<file path="src/rtl/dds_ftw_writer.sv">
// ---------------------------------------------------------------------------
// dds_ftw_writer
//
// Takes the 32-bit frequency tuning word coming from the serial-frame reader
// (asynchronous to CLK_FPGA), synchronizes it, waits until it has been stable
// for STABLE_CYCLES samples, and when it differs from the last word written
// shifts {FTW_ADDR, FTW} (40 bits, MSB first) into the DDS serial port,
// followed by an I/O update strobe.
//
// Optional feature macro: DDS_IOUPDATE_EN
//   defined   -> IOUPD state present, DDS_IOUPDATE pulsed after each frame
//   undefined -> DDS_IOUPDATE tied low, GAP returns straight to IDLE
//
// Ports:
//   CLK_FPGA      in   system clock, rising edge
//   RST_N         in   asynchronous active-low reset
//   FTWhigh_32bit in   tuning word from the reader (async domain)
//   DDS_SCLK      out  serial clock, idles low
//   DDS_SDIO      out  serial data, MSB first
//   DDS_CS_N      out  chip select, active low
//   DDS_IOUPDATE  out  I/O update strobe, active high
//   BUSY          out  high while a write sequence is running
//
// State | meaning
// ------+----------------------------------------------------------------
// IDLE  | waiting for an accepted word that differs from the last written
// SHIFT | CS_N low, 40 bits clocked out on DDS_SCLK
// GAP   | SCLK low, CS_N still low for CLK_DIV cycles before release
// IOUPD | DDS_IOUPDATE high for IOUPD_CYCLES cycles (macro builds only)
// ---------------------------------------------------------------------------
module dds_ftw_writer #(
    parameter int unsigned CLK_DIV       = 4,
    parameter int unsigned STABLE_CYCLES = 16,
    parameter logic [7:0]  FTW_ADDR      = 8'h03,
    parameter int unsigned IOUPD_CYCLES  = 4
) (
    input  logic        CLK_FPGA,
    input  logic        RST_N,
    input  logic [31:0] FTWhigh_32bit,
    output logic        DDS_SCLK,
    output logic        DDS_SDIO,
    output logic        DDS_CS_N,
    output logic        DDS_IOUPDATE,
    output logic        BUSY
);

    localparam int DIV_W = (CLK_DIV > 1) ? $clog2(CLK_DIV) : 1;
    localparam logic [DIV_W-1:0] DIV_TC = DIV_W'(CLK_DIV - 1);
    localparam int STB_W = (STABLE_CYCLES > 1) ? $clog2(STABLE_CYCLES) : 1;
    localparam logic [STB_W-1:0] STB_TC = STB_W'(STABLE_CYCLES - 1);
    localparam logic [5:0] LAST_BIT = 6'd39;

    localparam logic [1:0] ST_IDLE  = 2'd0;
    localparam logic [1:0] ST_SHIFT = 2'd1;
    localparam logic [1:0] ST_GAP   = 2'd2;
`ifdef DDS_IOUPDATE_EN
    localparam logic [1:0] ST_IOUPD = 2'd3;
    localparam int IOU_W = (IOUPD_CYCLES > 1) ? $clog2(IOUPD_CYCLES) : 1;
    localparam logic [IOU_W-1:0] IOU_TC = IOU_W'(IOUPD_CYCLES - 1);
`endif

    logic [31:0]      sync1_q, sync2_q;
    logic [31:0]      last_seen_q, last_seen_d;
    logic [31:0]      last_written_q, last_written_d;
    logic [STB_W-1:0] stable_cnt_q, stable_cnt_d;
    logic [1:0]       state_q, state_d;
    logic [39:0]      shreg_q, shreg_d;
    logic [DIV_W-1:0] div_cnt_q, div_cnt_d;
    logic [5:0]       bit_cnt_q, bit_cnt_d;
    logic             sclk_q, sclk_d;
    logic             cs_n_q, cs_n_d;
    logic             busy_q, busy_d;
    logic             accept;
`ifdef DDS_IOUPDATE_EN
    logic [IOU_W-1:0] iou_cnt_q, iou_cnt_d;
    logic             ioupd_q, ioupd_d;
`endif

    assign accept = (sync2_q == last_seen_q) && (stable_cnt_q == STB_TC) &&
                    (last_seen_q != last_written_q);

    always_comb begin
        last_seen_d    = last_seen_q;
        last_written_d = last_written_q;
        stable_cnt_d   = stable_cnt_q;
        state_d        = state_q;
        shreg_d        = shreg_q;
        div_cnt_d      = div_cnt_q;
        bit_cnt_d      = bit_cnt_q;
        sclk_d         = sclk_q;
        cs_n_d         = cs_n_q;
        busy_d         = busy_q;
`ifdef DDS_IOUPDATE_EN
        iou_cnt_d      = iou_cnt_q;
        ioupd_d        = ioupd_q;
`endif

        // Filter runs in every state so a word that changes mid-write is
        // already qualified by the time IDLE is re-entered.
        if (sync2_q != last_seen_q) begin
            last_seen_d  = sync2_q;
            stable_cnt_d = '0;
        end else if (stable_cnt_q != STB_TC) begin
            stable_cnt_d = stable_cnt_q + 1'b1;
        end

        case (state_q)
            ST_IDLE: begin
                if (accept) begin
                    shreg_d        = {FTW_ADDR, last_seen_q};
                    last_written_d = last_seen_q;
                    cs_n_d         = 1'b0;
                    busy_d         = 1'b1;
                    sclk_d         = 1'b0;
                    bit_cnt_d      = '0;
                    div_cnt_d      = '0;
                    state_d        = ST_SHIFT;
                end
            end
            ST_SHIFT: begin
                if (div_cnt_q == DIV_TC) begin
                    div_cnt_d = '0;
                    sclk_d    = ~sclk_q;
                    // Shift only on the falling toggle so SDIO is held for
                    // a full half-period either side of each rising edge.
                    if (sclk_q) begin
                        shreg_d = {shreg_q[38:0], 1'b0};
                        if (bit_cnt_q == LAST_BIT) begin
                            state_d = ST_GAP;
                        end else begin
                            bit_cnt_d = bit_cnt_q + 1'b1;
                        end
                    end
                end else begin
                    div_cnt_d = div_cnt_q + 1'b1;
                end
            end
            ST_GAP: begin
                if (div_cnt_q == DIV_TC) begin
                    div_cnt_d = '0;
                    cs_n_d    = 1'b1;
`ifdef DDS_IOUPDATE_EN
                    ioupd_d   = 1'b1;
                    iou_cnt_d = '0;
                    state_d   = ST_IOUPD;
`else
                    busy_d    = 1'b0;
                    state_d   = ST_IDLE;
`endif
                end else begin
                    div_cnt_d = div_cnt_q + 1'b1;
                end
            end
`ifdef DDS_IOUPDATE_EN
            ST_IOUPD: begin
                if (iou_cnt_q == IOU_TC) begin
                    ioupd_d = 1'b0;
                    busy_d  = 1'b0;
                    state_d = ST_IDLE;
                end else begin
                    iou_cnt_d = iou_cnt_q + 1'b1;
                end
            end
`endif
            default: begin
                state_d = ST_IDLE;
            end
        endcase
    end

    always_ff @(posedge CLK_FPGA or negedge RST_N) begin
        if (!RST_N) begin
            sync1_q        <= '0;
            sync2_q        <= '0;
            last_seen_q    <= '0;
            last_written_q <= '0;
            stable_cnt_q   <= '0;
            state_q        <= ST_IDLE;
            shreg_q        <= '0;
            div_cnt_q      <= '0;
            bit_cnt_q      <= '0;
            sclk_q         <= 1'b0;
            cs_n_q         <= 1'b1;
            busy_q         <= 1'b0;
`ifdef DDS_IOUPDATE_EN
            iou_cnt_q      <= '0;
            ioupd_q        <= 1'b0;
`endif
        end else begin
            sync1_q        <= FTWhigh_32bit;
            sync2_q        <= sync1_q;
            last_seen_q    <= last_seen_d;
            last_written_q <= last_written_d;
            stable_cnt_q   <= stable_cnt_d;
            state_q        <= state_d;
            shreg_q        <= shreg_d;
            div_cnt_q      <= div_cnt_d;
            bit_cnt_q      <= bit_cnt_d;
            sclk_q         <= sclk_d;
            cs_n_q         <= cs_n_d;
            busy_q         <= busy_d;
`ifdef DDS_IOUPDATE_EN
            iou_cnt_q      <= iou_cnt_d;
            ioupd_q        <= ioupd_d;
`endif
        end
    end

    // The shift register drains to zero, so SDIO rests low between frames.
    assign DDS_SDIO = shreg_q[39];
    assign DDS_SCLK = sclk_q;
    assign DDS_CS_N = cs_n_q;
    assign BUSY     = busy_q;
`ifdef DDS_IOUPDATE_EN
    assign DDS_IOUPDATE = ioupd_q;
`else
    assign DDS_IOUPDATE = 1'b0;
`endif

endmodule
</file>
<file path="config.mk">
export PLATFORM = asap7
export DESIGN_NAME = dds_ftw_writer
export DESIGN_NICKNAME = d
export VERILOG_FILES = /design/src/rtl/dds_ftw_writer.sv
export SDC_FILE = /design/constraint.sdc
export NUM_CORES = 1
export LEC_CHECK = 0
export ABC_AREA = 0
export BUFFER_PORTS_ARGS = -buffer_cell BUFx2_ASAP7_75t_R
export CORE_MARGIN = 0.5
export CORE_UTILIZATION = 25
export CORNER = BC
export CTS_CLUSTER_SIZE = 14
export DETAILED_ROUTE_END_ITERATION = 8
export SYNTH_ARGS = -nofsm -noshare
export SYNTH_HDL_FRONTEND = slang
export SYNTH_SLANG_ARGS = --single-unit
export TNS_END_PERCENT = 20
</file>
<file path="constraint.sdc">
# times in ps, capacitances in fF
create_clock -name CLK_FPGA -period 470 [get_ports CLK_FPGA]
set_clock_uncertainty 15 [all_clocks]
set_input_delay 0 -clock CLK_FPGA [delete_from_list [all_inputs] [get_ports CLK_FPGA]]
set_output_delay 0 -clock CLK_FPGA [all_outputs]
set_load 1 [all_outputs]
</file>
# Word level (Yosys, flattened, before mapping)

Index checks and enable logic that the tools add are counted.

$add $sub $neg: 3
Eq/ne operators: 15
Multiplexer cells: 28
Bitwise operators: 1
Reduce and logical (&&, ||, !) cells: 15

Operators with widths:

| cell                                                           | count |
|---|---|
| 40-bit two-way mux                                             | 3 |
| 40-bit case mux with 2 select lines                            | 1 |
| 32-bit inequality test                                         | 2 |
| 32-bit == test                                                 | 1 |
| 6-bit two-way mux                                              | 4 |
| 2-bit two-way mux                                              | 7 |
| 2-bit inequality test (second input constant)                  | 6 |
| 6-bit case mux with 2 select lines                             | 1 |
| 5-bit AND reduction                                            | 2 |
| 4-bit two-way mux                                              | 2 |
| 2-bit nonzero test                                             | 4 |
| 6-bit by 1-bit adder with 6-bit output (second input constant) | 1 |
| 6-bit == test (second input constant)                          | 1 |
| 1-bit case mux with 2 select lines                             | 3 |
| 2-bit case mux with 3 select lines                             | 1 |
| 3-bit AND reduction                                            | 2 |
| 1-bit two-way mux                                              | 5 |
| 4-bit by 1-bit adder with 4-bit output (second input constant) | 1 |
| 2-bit == test (second input constant)                          | 2 |
| 4-bit == test (second input constant)                          | 1 |
| 4-bit inequality test (second input constant)                  | 1 |
| 2-bit case mux with 2 select lines                             | 1 |
| 2-bit AND reduction                                            | 2 |
| 4-bit AND reduction                                            | 1 |
| other kinds (6)                                                | 7 |

Register bits: 185
Input port bits: 34

# Logic depth before layout (Yosys ltp)

Word-level depth: 5
Depth in mapped cells: 11

# Worst setup path after synthesis

OpenSTA, ideal clock, no wires.

Kind: register to register
Start point: register last_seen_q[10]
End point: register last_written_q[9]
Setup time: 15.1 ps
Data arrival time: 279.0 ps
Data required time: 439.9 ps
Slack: 160.9 ps
Stages on the path, launching flop included: 12
Path buffers: 3
Period minus slack after synthesis: 309.1 ps
Cells stage by stage: DFFASRHQNx1 -> XOR2x2 -> OR4x1 -> OR5x1 -> OR3x1 -> OR5x1 -> BUFx6f -> OR2x6 -> BUFx12f -> BUFx12f -> AND2x4 -> AOI21x1

Word-level cells in the longest chain between the ends: 4
Elaborated cells on any way between the ends: 5
Classes of those cells: 2 x eq/ne; 3 x reduce/logical

Ends and longest elaborated chain:

| item                                   | line | text |
|---|---|---|
| from (decl)                            | 63   | `logic [31:0] last_seen_q, last_seen_d;` |
| from (signal assigned)                 | 192  | `last_seen_q <= last_seen_d;` |
| 32-bit == test                         | 79   | `assign accept = (sync2_q == last_seen_q) && (stable_cnt_q == STB_TC) &&` |
| 1-bit logical AND                      | 79   |  |
| 1-bit logical AND *                    | 79   |  |
| 2-bit AND reduction (no source line) * | -    |  |
| to (signal assigned)                   | 193  | `last_written_q <= last_written_d;` |
| to (decl)                              | 64   | `logic [31:0] last_written_q, last_written_d;` |

Every way passes the cells marked *; elsewhere a longest branch is shown, timed or not.
A chain may end at the register's enable or synchronous reset.

# Worst setup path in the final report

Start point: register last_seen_q[19]
End point: register shreg_q[10]

Word-level cells in the longest chain between the ends: 5
Elaborated cells on any way between the ends: 6
Classes of those cells: 3 x eq/ne; 3 x reduce/logical

Ends and longest elaborated chain:

| item                                     | line | text |
|---|---|---|
| 32-bit == test                           | 79   |  |
| 1-bit logical AND                        | 79   |  |
| 1-bit logical AND *                      | 79   |  |
| 2-bit inequality test (no source line) * | -    |  |
| 4-bit AND reduction (no source line) *   | -    |  |
| to (signal assigned)                     | 196  | `shreg_q <= shreg_d;` |
| to (decl)                                | 67   | `logic [39:0] shreg_q, shreg_d;` |

Marks and branches as above.

==> results.cfg <==
[status]
status = finished clean

[critical_path]
r2r_start = last_seen_q[19]
slowest_delay_ps = 59
slowest_stage = OR5x1
worstPathCellList = XOR2x2, OR4x1, OR5x1, OR3x1, OR5x1, OA21x2, BUFx6f, AOI211x1, AO21x1
regToRegEndpoint = shreg_q[10]
critical_path.startpoint_type = flop
worstPathArrival_ps = 423
r2r_slack_ps = 75
cpMostUsedCell = OR5x1
cp_max_fo = 27
crit_type = reg -> reg
worstPathRequired_ps = 499
r2r_cells = 9
worstSetupEndpointType = flop

[floorplanning]
die_w_microns = 22.6
rows = 79
pin_count = 39
dieArea_sq_um = 510
dieHeight_microns = 22.6
start_util = 0.254
core-area_sq_um = 460

[cts]
post_cts.repair.setup_buffers = 0
cts_root_buf = BUFx8
cts_made_buffers = 17
clk_pin_slew_ps = 12
cts_max_path_buffers = 2
tritoncts = built
cts.htree.levels = 4
clock-sinks = 185
clock_latency_ps = 63

[power_and_ir_drop]
p_leak_nw = 72.9
ir_drop_v = 0.00400
powerDensity_nw_per_um2 = 7570

[detailed_routing]
via_per_inst = 5.73
via_count = 7343
first_pass_iters = 4
drc = 0
ant_nets = 0
wl_per_cell_microns = 1.66
drtIter0Drc = 158
drt-total-wl_mm = 2.13

[placed_design]
place_inst = 1019
place.gp.congestion = 0.536
hpwlAfterDp_mm = 1.33
io_buffers = 37

[run]
max-cap-violations = 0

[grt]
grt_pass1_wl_mm = 3.41
grt_max_degree = 96
first_global_vias = 6973
grtUsageTotal = 0.0527
grt-ovfl-total = 0

[finish]
diodes = 0
layout-drive-gt1-share = 0.401
syn_to_final_growth_pct = 33.0
num-nets-final = 1145
fin_cells = 1282

[sta]
maxSlewViolCount = 0
tightestPinTransition_ps = 288
period_minus_slack_ps = 395
slew_headroom = 0.0986
setup_viol = 0
finalSetupTns_ps = 0
hold_viol = 0
rsz0062_at_grt = no
period_share = 0.840
fmax_mhz = 2530

[hold_path]
hp-class = in -> async

[synth]
syn_area_per_cell_sq_um = 0.177
synthArstFlopShare = 1.00
synth-seq-cells = 185
synth_ff_type = DFFASRHQNx1
syn_inst = 658
syn_area_sq_um = 117
synth_cell_types = 34
ys_warn_count = 1
ys_seq_area_frac = 0.602
[registers in the layout, indices dropped and copies added, names as in the netlist]
register        count
DDS_SCLK            1
state_q             2
sync1_q            32
div_cnt_q           2
bit_cnt_q           6
stable_cnt_q        4
DDS_CS_N            1
last_written_q     32
BUSY                1
last_seen_q        32
shreg_q            40
sync2_q            32
[Yosys cell counts, drive strengths merged (2+ instances only)]
| master | number | area share |
|---|---|---|
| AND2 | 59 | 0.049 |
| AND3 | 3 | 0.0023 |
| AND4 | 16 | 0.014 |
| AND5 | 3 | 0.0030 |
| AO21 | 39 | 0.029 |
| AOI21 | 29 | 0.029 |
| AOI211 | 31 | 0.047 |
| AOI22 | 6 | 0.0075 |
| BUF | 27 | 0.023 |
| DFFASRHQN | 185 | 0.60 |
| INV | 122 | 0.046 |
| NAND2 | 8 | 0.0065 |
| NOR2 | 7 | 0.0053 |
| OA21 | 16 | 0.014 |
| OA211 | 3 | 0.0030 |
| OAI21 | 12 | 0.012 |
| OAI22 | 2 | 0.0025 |
| OR2 | 4 | 0.0038 |
| OR3 | 18 | 0.014 |
| OR4 | 3 | 0.0026 |
| OR5 | 2 | 0.0020 |
| XNOR2 | 43 | 0.059 |
| XOR2 | 16 | 0.022 |
[timing repair]
action,in CTS,in global routing
hold endpoints to repair,128,20
setup endpoints to repair,0,0
hold buffers,211,20
[layer usage]
metal  up-vias  global-route usage  wire, microns
M5           0              0.0136             36
M1        2813                   -              -
M7           -                   0              0
M6           0                   0              0
M3         212               0.113           1160
M2        4275               0.118            837
M4          43              0.0117             93
[placed cells by master, fill, tap and decap left out, drive strengths merged]
master,Yosys,routed
BUF,27,294
DFFASRHQN,185,185
TIEHI,1,185
INV,122,132
AND2,59,59
XNOR2,43,43
AO21,39,39
AOI211,31,31
AOI21,29,29
OR3,18,18
AND4,16,16
XOR2,16,16
OA21,16,16
OAI21,12,12
NAND2,8,8
NOR2,7,7
AOI22,6,6
CKINVDC,0,5
OR2,4,4
AND5,3,3
OR4,3,3
OA211,3,3
AND3,3,3
OR5,2,2
OAI22,2,2
AO32,1,1
AO22,1,1
TIELO,1,1
[final cells by class]
cell class	count	area [sq um]
timing repair buffer	277	20.5
tap	158	4.61
clock buffer	17	5.31
clock inverter	15	2.61
fill	1969	305
sequential	185	70.1
multi-input combinational	322	38.4
tie	186	8.14
inverter	122	5.34
[worst max-delay path, delay by kind of cell, from the launching register on]
family | cells | cell delay [ps]
simple gates | 4 | 144
buf+inv | 1 | 33
flops | 1 | 55
xor+xnor | 1 | 27
compound gates | 3 | 88
[kinds of logic (layout without fill, tap and decap cells)]
kind of cell,Yosys count,after routing,synth area share
flip-flops,185,185,0.602
AO/OA/AOI/OAI,140,140,0.146
other,2,186,0.000750
AND/OR/NAND/NOR,123,123,0.102
XOR/XNOR,59,59,0.0812
buffers and inverters,149,431,0.0683
[where the power goes]
group          total, mW  internal, mW  switching, mW
Sequential         0.427         0.412         0.0151
Clock              0.631         0.350          0.281
Combinational      0.116        0.0653         0.0503
Total               1.17         0.828          0.346
[metrics by stage]
stage	power [mW]	utilization	setup slack, ps	cell area, sq um	hold slack, ps
finish	1.17	0.337	75.3	155	1.16
global route	1.21	0.337	63.7	155	2.83
CTS	1.18	0.334	78.2	154	-10.2
detailed placement	0.509	0.283	85.0	130	-13.9
global placement	0.509	0.283	91.0	130	-14.0
floorplan	0.484	-	161	125	-40.8
[worst max-delay path by stage]
stage                          startpoint                 to  slack (ps)  depth (start not counted)
after floorplan           last_seen_q[10]  last_written_q[9]         161                         11
after global placement    last_seen_q[19]         shreg_q[5]          91                          9
after detailed placement  last_seen_q[19]         shreg_q[4]          85                          9
after CTS                 last_seen_q[19]         shreg_q[6]          78                          9
after global routing      last_seen_q[19]         shreg_q[5]          64                          9
final                     last_seen_q[19]        shreg_q[10]          75                          9
Note: power is estimated with default switching activity, not from simulation.
